<file path="src/rtl/fifo_pop_ctrl.sv">
// Read-side controller for the team fifo: issues rd_en, captures the registered
// fifo output into a 2-entry buffer and hands words downstream on valid/ready.
module fifo_pop_ctrl #(
  parameter int DATA_WIDTH = 4,
  parameter int CNT_WIDTH  = 8
) (
  input  logic                  clk,
  input  logic                  rst,
  input  logic                  enable,
  input  logic                  fifo_empty,
  input  logic [DATA_WIDTH-1:0] fifo_data,
  output logic                  fifo_rd_en,
  output logic [DATA_WIDTH-1:0] data_out,
  output logic                  valid_out,
  input  logic                  ready_in,
  output logic [CNT_WIDTH-1:0]  pop_count,
  output logic                  busy
);

  typedef enum logic [1:0] {IDLE, ACTIVE, FLUSH} state_t;

  state_t                state_q, state_d;
  logic [1:0]            occ_q, occ_d;
  logic                  inflight_q, inflight_d;
  logic [DATA_WIDTH-1:0] buf0_q, buf0_d, buf1_q, buf1_d;
  logic [CNT_WIDTH-1:0]  cnt_q, cnt_d;
  logic                  pop, cap;
  logic [2:0]            pending;
  logic [1:0]            wr_idx;

  always_comb begin
    pop     = (occ_q != 2'd0) & ready_in;
    cap     = inflight_q;
    // Words held or on their way once this cycle's pop leaves; never exceed 2.
    pending = {1'b0, occ_q} + {2'b00, inflight_q} - {2'b00, pop};
    fifo_rd_en = !rst && (state_q == ACTIVE) && !fifo_empty && (pending < 3'd2);
    inflight_d = fifo_rd_en;

    state_d = state_q;
    case (state_q)
      IDLE:    if (enable) state_d = ACTIVE;
      ACTIVE:  if (!enable) state_d = FLUSH;
      FLUSH:   if ((occ_q == 2'd0) && !inflight_q) state_d = IDLE;
      default: state_d = IDLE;
    endcase

    occ_d  = occ_q + {1'b0, cap} - {1'b0, pop};
    buf0_d = buf0_q;
    buf1_d = buf1_q;
    if (pop && (occ_q == 2'd2)) buf0_d = buf1_q;
    // Capture lands in the slot that is free after the pop shifts the head.
    wr_idx = occ_q - {1'b0, pop};
    if (cap) begin
      if (wr_idx == 2'd0) buf0_d = fifo_data;
      else                buf1_d = fifo_data;
    end

    cnt_d = cnt_q + {{(CNT_WIDTH-1){1'b0}}, pop};
  end

  always_ff @(posedge clk) begin
    if (rst) begin
      state_q    <= IDLE;
      occ_q      <= 2'd0;
      inflight_q <= 1'b0;
      buf0_q     <= '0;
      buf1_q     <= '0;
      cnt_q      <= '0;
    end else begin
      state_q    <= state_d;
      occ_q      <= occ_d;
      inflight_q <= inflight_d;
      buf0_q     <= buf0_d;
      buf1_q     <= buf1_d;
      cnt_q      <= cnt_d;
    end
  end

  always_ff @(posedge clk) begin
    if (!rst) assert (!(cap && (occ_q == 2'd2) && !pop));
  end

  assign data_out  = buf0_q;
  assign valid_out = (occ_q != 2'd0);
  assign pop_count = cnt_q;
  assign busy      = (state_q != IDLE);

endmodule

</file>
<file path="config.mk">
export PLATFORM = ihp-sg13g2
export DESIGN_NAME = fifo_pop_ctrl
export DESIGN_NICKNAME = d
export VERILOG_FILES = /design/src/rtl/fifo_pop_ctrl.sv
export SDC_FILE = /design/constraint.sdc
export NUM_CORES = 1
export LEC_CHECK = 0
export BUFFER_PORTS_ARGS = -buffer_cell sg13g2_buf_2
export CAP_MARGIN = 25
export CORE_AREA = 22 22 85 88
export DETAILED_ROUTE_END_ITERATION = 10
export DIE_AREA = 0 0 107 110
export PLACE_DENSITY = 0.8
export REMOVE_ABC_BUFFERS = 1
export SKIP_LAST_GASP = 1
export SLEW_MARGIN = 25
export SYNTH_ARGS = -nofsm -noshare
export SYNTH_HDL_FRONTEND = slang
export SYNTH_SLANG_ARGS = --single-unit
</file>
<file path="constraint.sdc">
create_clock -name clk -period 1.7 [get_ports clk]
set_input_delay 0.17 -clock clk [delete_from_list [all_inputs] [get_ports clk]]
set_output_delay 0.17 -clock clk [all_outputs]
set_load 0.03 [all_outputs]
</file>
# ---- Word-level counts from Yosys, hierarchy flattened
# Index checks and enable logic that the tools add are counted.
dict set report classes {
  n_bitwise 2
  eq_ne 6
  order_cmp 1
  add_sub_neg 6
  mux 7
  n_reduce_logical 15
}
# op n
set ops {}
lappend ops {{2-to-1 mux 4 bit} 3}
lappend ops {{adder 8 x 1 -> 8 bit} 1}
lappend ops {{zero test 2 bit} 3}
lappend ops {{2-to-1 mux 2 bit} 3}
lappend ops {{inequality test 2 bit, second input constant} 3}
lappend ops {{one-hot mux 2 bit (3 select lines)} 1}
lappend ops {{logical AND 1 bit} 5}
lappend ops {{equality test 2 bit, second input constant} 2}
lappend ops {{nonzero test 2 bit} 2}
lappend ops {{subtractor 2 x 1 -> 2 bit} 2}
lappend ops {{adder 2 x 1 -> 3 bit} 1}
lappend ops {{zero test 1 bit} 3}
lappend ops {{less-than comparator 3 x 2 -> 1 bit, second input constant} 1}
lappend ops {{AND reduction 3 bit} 1}
lappend ops {{subtractor 3 x 1 -> 3 bit} 1}
lappend ops {{adder 2 x 1 -> 2 bit} 1}
lappend ops {{equality test 2 x 1 -> 1 bit, second input constant} 1}
lappend ops {{AND reduction 2 bit} 1}
lappend ops {{AND 1 bit} 1}
lappend ops {{inverter 1 bit} 1}
dict set report totals {
  ff_bits 21
  wordCells 43
  in_bits 9
  out_inout_bits 15
}

# ---- Logic depth before layout (Yosys ltp)
# Gate-level depths: netlist of run 1.
dict set report logic_depth {
  depth_word 6
  depth_mapped 5
}

# ---- Worst setup path after synthesis of run 1
# No wires, ideal clock.
dict set report synth_timing {
  kind {register -> output}
  from {reg inflight_q (netlist: cap)}
  to {out fifo_rd_en}
  arrival_ns 0.895
  t_required_ns 1.530
  path_stages_with_launch 5
  path_slack_ns 0.635
  path_buffers 0
  cell_sequence {dfrbpq_1 -> nand2b_1 -> a21oi_1 -> nor2_1 -> nor4_1}
}
dict set report synth_via {
  elab_chain_cells 4
}
# element line
set synth_rtl {}
lappend synth_rtl {{start: declaration} 24} ;# logic inflight_q, inflight_d;
lappend synth_rtl {{start signal: assignment} 72} ;# inflight_q <= inflight_d;
lappend synth_rtl {{adder 2 x 1 -> 3 bit} 35} ;# pending = {1'b0, occ_q} + {2'b00, inflight_q} - {2'b00, pop};
lappend synth_rtl {{subtractor 3 x 1 -> 3 bit} 35}
lappend synth_rtl {{less-than comparator 3 x 2 -> 1 bit} 36} ;# fifo_rd_en = !rst && (state_q == ACTIVE) && !fifo_empty && (pending < 3'd2);
lappend synth_rtl {{logical AND 1 bit} 36}
lappend synth_rtl {{end: declaration} 12} ;# output logic fifo_rd_en,
# Every way passes these cells.

# ---- Worst setup path in the final report of run 1
# Ends and elaborated chain as after synthesis.

==> results of run 1 <==
-- final cells by class --
class                   instances  area, µm²
fillers                       230       1730
inverters                       5       27.2
tie cells                      21        152
repair buffers                 25        223
clock buffers                   5       45.4
flip-flops and latches         21       1030
multi-input cells              72        813
clock inverters                 3       16.3
-- power by group through the flow --
stage                     combinational [W]  sequential, W  clock [W]
after floorplan                   0.0000204       0.000686          0
after global placement            0.0000403       0.000685          0
after detailed placement          0.0000415       0.000685          0
after CTS                         0.0000416       0.000671   0.000186
after global routing              0.0000464       0.000670   0.000202
final                             0.0000421       0.000672   0.000178
-- routing by layer --
metal	share of wire (%)	GRT usage, %	wire length, µm	up-vias
Metal1	-	-	-	441
Metal2	56	11.1	1880	346
Metal3	44	6.43	1480	2
Metal4	0.24	0	8	0
Metal5	0	0	0	-
-- cell usage in the layout, fill, tap and decap left out, types with 2 or more instances in the layout --
| cell type | instances |
|---|---|
| a21oi_1 | 4 |
| buf_1 | 2 |
| buf_2 | 28 |
| dfrbpq_1 | 21 |
| inv_1 | 8 |
| mux2_1 | 12 |
| nand2_1 | 3 |
| nand2b_1 | 3 |
| nand3b_1 | 3 |
| nand4_1 | 2 |
| nor2_1 | 9 |
| nor2b_1 | 10 |
| nor3_1 | 3 |
| nor4_1 | 6 |
| o21ai_1 | 4 |
| or2_1 | 2 |
| tiehi | 21 |
| xnor2_1 | 7 |
-- sequential cells by signal, summed over array words and instances, names as in the netlist --
signal     flops
data_out       4
pop_count      8
occ_q          2
state_q        2
buf1_q         4
cap            1
-- path summary, 6_finish.rpt --
kind / endpoint / slack [ps] / depth (start not counted)
setup / recovery: fifo_rd_en / 490 / 5
hold / removal: state_q[0] / 130 / 3
setup reg to reg: data_out[1] / 610 / 4
hold reg to reg: state_q[0] / 330 / 1
-- critical path: stages (launching register included) --
cell and delay (ps):
dfrbpq_1 250, nand2b_1 120, a21oi_1 110, nor2_1 80, nor4_1 140, buf_2 150
-- cells by family (layout without fill, tap and decap cells) --
family                 after synthesis  count (layout)
XOR/XNOR                             8               8
flip-flops                          21              21
multiplexers                        12              12
AND/OR/NAND/NOR                     44              44
AO/OA/AOI/OAI                        8               8
other                                1              21
buffers and inverters                8              38
-- metrics by stage --
stage | power (W) | worst slack, ps | area, µm² | std cells | utilization, %
finish | 0.000892 | 485 | 2310 | 152 | 57.1
global placement | 0.000725 | 679 | 2240 | 144 | 55.5
CTS | 0.000898 | 474 | 2310 | 152 | 57.1
global route | 0.000919 | 389 | 2310 | 152 | 57.1
detailed placement | 0.000727 | 633 | 2240 | 144 | 55.5
floorplan | 0.000707 | 635 | 2020 | 119 | -
==> summary.md, run 1 <==
| Metric | Value |
|---|---|
| Worst-path clk slew | around 60 ps |
| Seq pwr share | between 70% and 80% |
| Combinational cell fraction of total power | 4.7% |
| Peak supply drop | 0.00250 V |
| IO Pins | 24 |
| Area contributors post-synth | dfrbpq_1 (54%), mux2_1 (11%), xnor2_1 (5.3%), nor2b_1 (4.8%), nor2_1 (3.4%) |
| Router iterations before antenna repair | 3 |
| Power density cells | 387 nW/µm² |
| Register area share after synthesis | 54.2% |
| First-pass GRT wire length | about 5200 µm |
| Simple-Gate Fraction of Synth Area | roughly a fifth |
| Crit path max fanout | 7 |
| Vias/cell | 5.19 |
| Average size of a mapped cell | approximately 19 µm² |
| N_taps | 0 |
| Final setup violation count | 0 |
| # DRC | 0 |
| Skew-Pair Late Insertion Delay | approximately 200 ps |
| XOR/XNOR Fraction of Synth Area | about 6% |
| Hold_sp | enable |
| Die width | about 110 µm |
| Seq cells post-synth | 21 |
| Initial DRC count | 32 |
| Initial Utilization | between 40% and 50% |
| Max-cap violations | 0 |
| Max-slew violations | 0 |
| CTS tree | built |
| Max-fanout violation count | 0 |
| CTS resizes | 0 |
| Rows | 17 |
| Antenna viol nets, final | 0 |
| Switch share | between 15 and 20% |
| Clock Sinks | 21 |
| Worst Setup End Kind | primary output |
| Status | finished clean |
| CP required | 1530 ps |
| Worst Hold Class | input port to flip-flop |
| Fraction of layout cells with a size suffix above 1 | 18.4% |
| Rel. slew slack | 85.1% |
| Warnings, synthesis | 1 |
| Worst Tran Pin Value | 374 ps |
| WL/cell | 22.2 µm |
| GP Congestion | roughly 0.48 |
| Via count | about 790 |
| Worst reg2reg startpoint | occ_q[1] |
| Critical path class | flip-flop to primary output |
| CTS buffer count | 5 |
| Die H | between 100 and 150 µm |
| ANT cells | 0 |
| Pint | 0.000750 W |
| Clock power share | 19.9% |
| Routed wire length | 3370 µm |
| Hold WS | 127 ps |
| Vias in the first global route | approximately 840 |
| Yosys top cell by area | dfrbpq_1 |
| Final Hold Fails | 0 |
| RSZ-0062 raised after global routing | false |
| Kind of start point of the critical path | flip-flop |
| FMAX | 823 MHz |
| Die ar. | between 10,000 and 15,000 µm² |
| Syn-to-layout area delta | 21.4% |
| Clk buf depth | 2 |
| Most instantiated library cell after synthesis | dfrbpq_1 |
| Root Buffer | buf_2 |
| Dominant combinational cell family by area after synthesis | simple AND/OR/NAND/NOR gates |
| Crit. Startpoint | cap |
| Post-synthesis cell count | between 100 and 150 |
| Tmin final | 1210 ps |
| Leak Pwr | around 120 nW |
| Post-Syn Area | 1900 µm² |
| Ys flop type | dfrbpq_1 |
| Mux cell area share after synthesis | 11.5% |
| Initial antenna violation count | 0 |
| Setup TNS | 0 ps |
| Top cell type's share of synthesized area | 54.2% |
| Core area | ~4000 µm² |
| GRT Total Usage | under 10% |
| Number of port buffers | 23 |
| Largest net degree at the start of global routing | 9 |
| Remaining Overflow, GRT | 0 |
| Net switching power | approximately 0.00014 W |
| Layout Nets | 160 |
| Post-CTS setup buffers | 0 |
| CTS Hold Buffers Added | 0 |
| Final worst path period share | between 70% and 80% |
| Synth top cells by count | dfrbpq_1 (21), mux2_1 (12), nor2b_1 (10) |
| Arr. time, crit path | ~1000 ps |
| Clock skew | 5.04 ps |
| H-tree Lvls | 2 |
| Synth cell types | 22 |
| DP Wirelength | roughly 2600 µm |
| Complex-gate fraction of the synthesized area | approximately 3.8% |
Power figures use the tool's default switching activity.
==> run 2: changes to the inputs <==
Settings changed: CORE_AREA 22 22 85 88 to not set, CORE_MARGIN set to 22, CORE_UTILIZATION set to 48, DIE_AREA 0 0 107 110 to not set, PLACE_DENSITY 0.8 to 0.83.
Clock period 1.7 ns to 1 ns, I/O delays scaled along.
==> run 2 against run 1 <==
- the flow now finishes with violations (setup timing)
- total power up 69%
- clock-buffer cell count is the same
- final cell count grew 9.2%
- register-to-register slack lost 550 ps
- core utilization up 8.6 points
- non-clock buffer count is 14 higher
- via count is 4.1% higher
- critical path type unchanged
- sequential power is 70% higher
- cell area is 7.6% higher
- clock skew up 1.2 ps
==> summary.md, run 2 (synthesized netlist as in run 1, its figures left out) <==
| Metric | Value |
|---|---|
| Syn-to-layout area delta | 30.6% |
| Rows | 16 |
| Skew-Pair Late Insertion Delay | around 190 ps |
| Antenna viol nets, final | 0 |
| Die width | between 100 and 150 µm |
| ANT cells | 0 |
| Leak Pwr | 91.4 nW |
| Final worst path period share | 101% |
| Rel. slew slack | between 90% and 100% |
| Combinational cell fraction of total power | between 5 and 6% |
| Post-Place Worst Slack | -36.0 ps |
| Die ar. | around 11,000 µm² |
| CP required | approximately 900 ps |
| Tmin final | between 1000 and 1500 ps |
| First-pass GRT wire length | 5390 µm |
| Max stage delay on crit path | around 220 ps |
| Layout Nets | 174 |
| Clock Sinks | 21 |
| Worst Tran Pin Value | between 200 and 250 ps |
| Die H | between 100 and 150 µm |
| Vias/cell | about 4.9 |
| IO Pins | 24 |
| Crit path max fanout | 5 |
| Seq pwr share | about 76% |
| FMAX | 993 MHz |
| Initial DRC count | 33 |
| Fraction of layout cells with a size suffix above 1 | roughly 25% |
| Final setup margin | -6.79 ps |
| N_taps | 0 |
| Placed cells | 152 |
| CTS buffer count | 5 |
| Flip-flop and latch area | around 1000 µm² |
| Fill cells | roughly 200 |
| Crit path max-delay family | simple AND/OR/NAND/NOR gates |
| Critical path, cell by cell | nand2b_1 > a21oi_2 > nor2_2 > nor4_2 > buf_2 |
| Most frequent cells in the layout | buf_2 (31), tiehi (21), dfrbpq_1 (18) |
| Router iterations before antenna repair | 4 |
| Remaining Overflow, GRT | 0 |
| Initial antenna violation count | 0 |
| Clock skew | roughly 6.2 ps |
| Net switching power | 0.000226 W |
| Critical path class | flip-flop to primary output |
| Worst-path clk slew | 70 ps |
| Peak supply drop | 0.00623 V |
| Number of port buffers | 23 |
| CP bufs+invs | 1 |
| Switch share | 15.0% |
| Arr. time, crit path | about 910 ps |
| DP Wirelength | around 2700 µm |
| Vias in the first global route | between 800 and 900 |
| Clk buf depth | 2 |
| Worst Setup End Kind | primary output |
| Failing checks | setup timing |
| GRT Total Usage | 4.45% |
| WL/cell | 20.5 µm |
| Largest net degree at the start of global routing | 9 |
| Power density cells | 607 nW/µm² |
| Pint | between 0.001 and 0.0015 W |
| Crit-path slowest cell | dfrbpq_2 |
| Core Util, Final | approximately 66% |
| Final Hold Fails | 0 |
| GP Congestion | slightly below 0.5 |
| Max-slew violations | 0 |
| CTS tree | built |
| Worst Hold Class | input port to flip-flop |
| RSZ-0062 raised after global routing | true |
| Status | finished, violations left |
| Clock power share | about a fifth |
| Max reg flops | 8 |
| Final Total Pwr | approximately 0.0015 W |
| Kind of start point of the critical path | flip-flop |
| Core area | approximately 3800 µm² |
| Routed wire length | roughly 3400 µm |
| Via count | about 820 |
| Root Buffer | buf_2 |
| Most common cell after layout, fill and taps aside | buf_2 |
| Multi-input logic area | 860 µm² |
| H-tree Lvls | 2 |
| Max-fanout violation count | 0 |
| # DRC | 0 |
| Max-cap violations | 0 |
| Non-filler instance count after layout | between 150 and 200 |
| Final setup violation count | 1 |
| Initial Utilization | 50.3% |
==> run 2: layer usage <==
| metal | track usage (%) | routed length [µm] |
|---|---|---|
| Metal2 | 12.5 | 2070 |
| Metal3 | 6.17 | 1270 |
| Metal4 | 0 | 72 |
| Metal5 | 0 | 0 |
==> run 2: final cells by class <==
cell class | instances | area share (%)
flip-flops and latches | 21 | 41.7
tie cells | 21 | 6.14
inverters | 5 | 1.10
repair buffers | 39 | 13.9
clock buffers | 5 | 1.83
multi-input cells | 72 | 34.7
clock inverters | 3 | 0.658
==> run 2: power by group through the flow <==
stage                     Combinational [W]  Clock [W]  Sequential, W
final                             0.0000772   0.000285        0.00114
after global routing              0.0000860   0.000318        0.00114
after CTS                         0.0000728   0.000292        0.00114
after detailed placement          0.0000726          0        0.00116
after global placement            0.0000702          0        0.00116
after floorplan                   0.0000347          0        0.00117
==> run 2: worst min-delay path: cells and delay by family <==
family	cells	cell delay (ps)
buffers and inverters	2	100
and+or+nand+nor	1	40
==> run 2: metrics by stage <==
stage / cell area (µm²) / setup TNS, ps / hold slack (ps)
floorplan: 2020 / 0 / 153
global placement: 2310 / 0 / 265
detailed placement: 2310 / -73.7 / 271
CTS: 2390 / -50.6 / 65.4
global route: 2480 / -95.8 / 52.0
finish: 2480 / -6.79 / 70.4
==> run 2: final timing paths <==
check                           startpoint           end  slack (ps)  cells past startpoint
worst max register to register    occ_q[1]  pop_count[4]          60                      6
worst min-delay path                enable    state_q[0]          70                      3
worst min register to register  state_q[1]    state_q[0]         340                      1
worst max-delay path                   cap    fifo_rd_en          -7                      5
==> run 2: repair_timing <==
item / 4_1_cts / 5_1_grt
gates cloned: 0 / 0
gates resized for setup: 2 / 8
hold buffers: 0 / 0
pin swaps: 1 / 3
hold endpoints to repair: 0 / 0
setup buffers: 1 / 5
endpoints found under the setup margin: 6 / 12
==> run 3: changes to the inputs <==
Settings changed: MAX_ROUTING_LAYER set to Metal4.
==> run 3 against run 2 <==
- the run still ends with setup timing unresolved
- non-clock buffer count did not move
- via count shrank 0.24%
- combinational power hardly changed
- cell area stayed put
- register-to-register slack about the same
- flip-flop and latch count is the same
- critical path type unchanged
- largest cell class unchanged
- highest routed layer unchanged
==> summary.md, run 3 (synthesized netlist as in run 1, its figures left out) <==
| Metric | Value |
|---|---|
| Tmin final | roughly 1000 ps |
| IO Pins | 24 |
| Skew-Pair Late Insertion Delay | about 190 ps |
| Vias in the first global route | about 900 |
| Worst Hold Class | input port to flip-flop |
| WL/cell | between 20 and 25 µm |
| Critical path class | flip-flop to primary output |
| Kind of start point of the critical path | flip-flop |
| DP Wirelength | 2670 µm |
| Initial antenna violation count | 0 |
| Antenna viol nets, final | 0 |
| Final setup violation count | 1 |
| Die ar. | around 11,000 µm² |
| Crit path max fanout | 5 |
| Most common cell after layout, fill and taps aside | buf_2 |
| Most frequent cells in the layout | buf_2 (31), tiehi (21), dfrbpq_1 (18) |
| Die H | 107 µm |
| GRT Total Usage | between 6 and 7% |
| Critical path, cell by cell | nand2b_1 > a21oi_2 > nor2_2 > nor4_2 > buf_2 |
| Post-Place Worst Slack | -36.0 ps |
| Root Buffer | buf_2 |
| Largest net degree at the start of global routing | 9 |
| CTS tree | built |
| Via count | 819 |
| Die width | 107 µm |
| Status | finished, violations left |
| Final Hold Fails | 0 |
| Initial DRC count | 28 |
| Leak Pwr | approximately 90 nW |
| # DRC | 0 |
| Final worst path period share | 100% |
| Clk buf depth | 2 |
| Routed wire length | about 3400 µm |
| N_taps | 0 |
| Rows | 16 |
| Max stage delay on crit path | roughly 210 ps |
| Arr. time, crit path | 900 ps |
| Rel. slew slack | around 91% |
| Fraction of layout cells with a size suffix above 1 | between 20% and 30% |
| Peak supply drop | between 0.006 and 0.007 V |
| GP Congestion | a little over 0.6 |
| FMAX | ~1000 MHz |
| Max-slew violations | 0 |
| Clock Sinks | 21 |
| Vias/cell | 4.93 |
| CP required | 900 ps |
| Setup TNS | -2.31 ps |
| Layout Nets | around 170 |
| Max-cap violations | 0 |
| Hold WS | ~74 ps |
| Syn-to-layout area delta | 30.6% |
| Initial Utilization | about half |
| Worst Setup End Kind | primary output |
| Worst-path clk slew | approximately 70 ps |
| Core area | around 3800 µm² |
| Final setup margin | -2.31 ps |
| ANT cells | 0 |
| Max-fanout violation count | 0 |
| Failing checks | setup timing |
| Crit-path slowest cell | dfrbpq_2 |
| Worst Tran Pin Value | around 220 ps |
| Number of port buffers | 23 |
| H-tree Lvls | 2 |
| Fill cells | around 200 |
| Router iterations before antenna repair | 4 |
| Power density cells | about 600 nW/µm² |
| First-pass GRT wire length | 5410 µm |
| Clock skew | just under 6 ps |
| Remaining Overflow, GRT | 0 |
| CTS buffer count | 5 |
| RSZ-0062 raised after global routing | true |
| Max reg flops | 8 |
==> run 3: cell counts in the layout (fill, tap and decap cells not counted) <==
Identical to the previous run, type by type.
==> run 3: area by class of cell <==
cell class	instances	area, µm²	share of cell area [%]
flip-flops and latches	21	1030	41.7
multi-input cells	72	860	34.7
repair buffers	39	345	13.9
tie cells	21	152	6.14
clock buffers	5	45.4	1.83
inverters	5	27.2	1.10
clock inverters	3	16.3	0.658
==> run 3: timing repair <==
item	4_1_cts	5_1_grt
hold buffers	0	0
gates cloned	0	0
setup buffers	1	5
gates resized for setup	2	8
setup endpoints to repair	6	12
pin swaps	1	3
==> run 3: final timing paths <==
path              start           to  cells after the start  slack (ps)
max reg2reg    occ_q[1]  data_out[3]                      6          60
max                 cap   fifo_rd_en                      5          -2
min reg2reg  state_q[1]   state_q[0]                      1         340
min              enable   state_q[0]                      3          70
==> run 3: where the power goes <==
group | switching, W | internal, W
registers | 0.00000545 | 0.00114
logic | 0.0000449 | 0.0000321
clock network | 0.000174 | 0.000109
total | 0.000224 | 0.00128
==> run 3: routing by layer <==
layer	routed length, µm	global-route usage, %
Metal3	1240	6.17
Metal5	0	-
Metal4	46	0
Metal2	2080	12.5
==> run 3: worst max-delay path, delay by kind of cell (launching register included) <==
kind	cells	cell delay [ps]
AOI/OAI and AO/OA	1	90
buffers and inverters	1	140
DFF	1	210
and+or+nand+nor	3	270
==> run 3: per-stage QoR <==
| step | cells | area [µm²] | utilization, % | total power (W) |
|---|---|---|---|---|
| after floorplan | 119 | 2020 | - | 0.00120 |
| after global placement | 152 | 2310 | 61.2 | 0.00123 |
| after detailed placement | 152 | 2310 | 61.2 | 0.00124 |
| after CTS | 161 | 2390 | 63.3 | 0.00151 |
| after global routing | 166 | 2480 | 65.7 | 0.00155 |
| final | 166 | 2480 | 65.7 | 0.00150 |
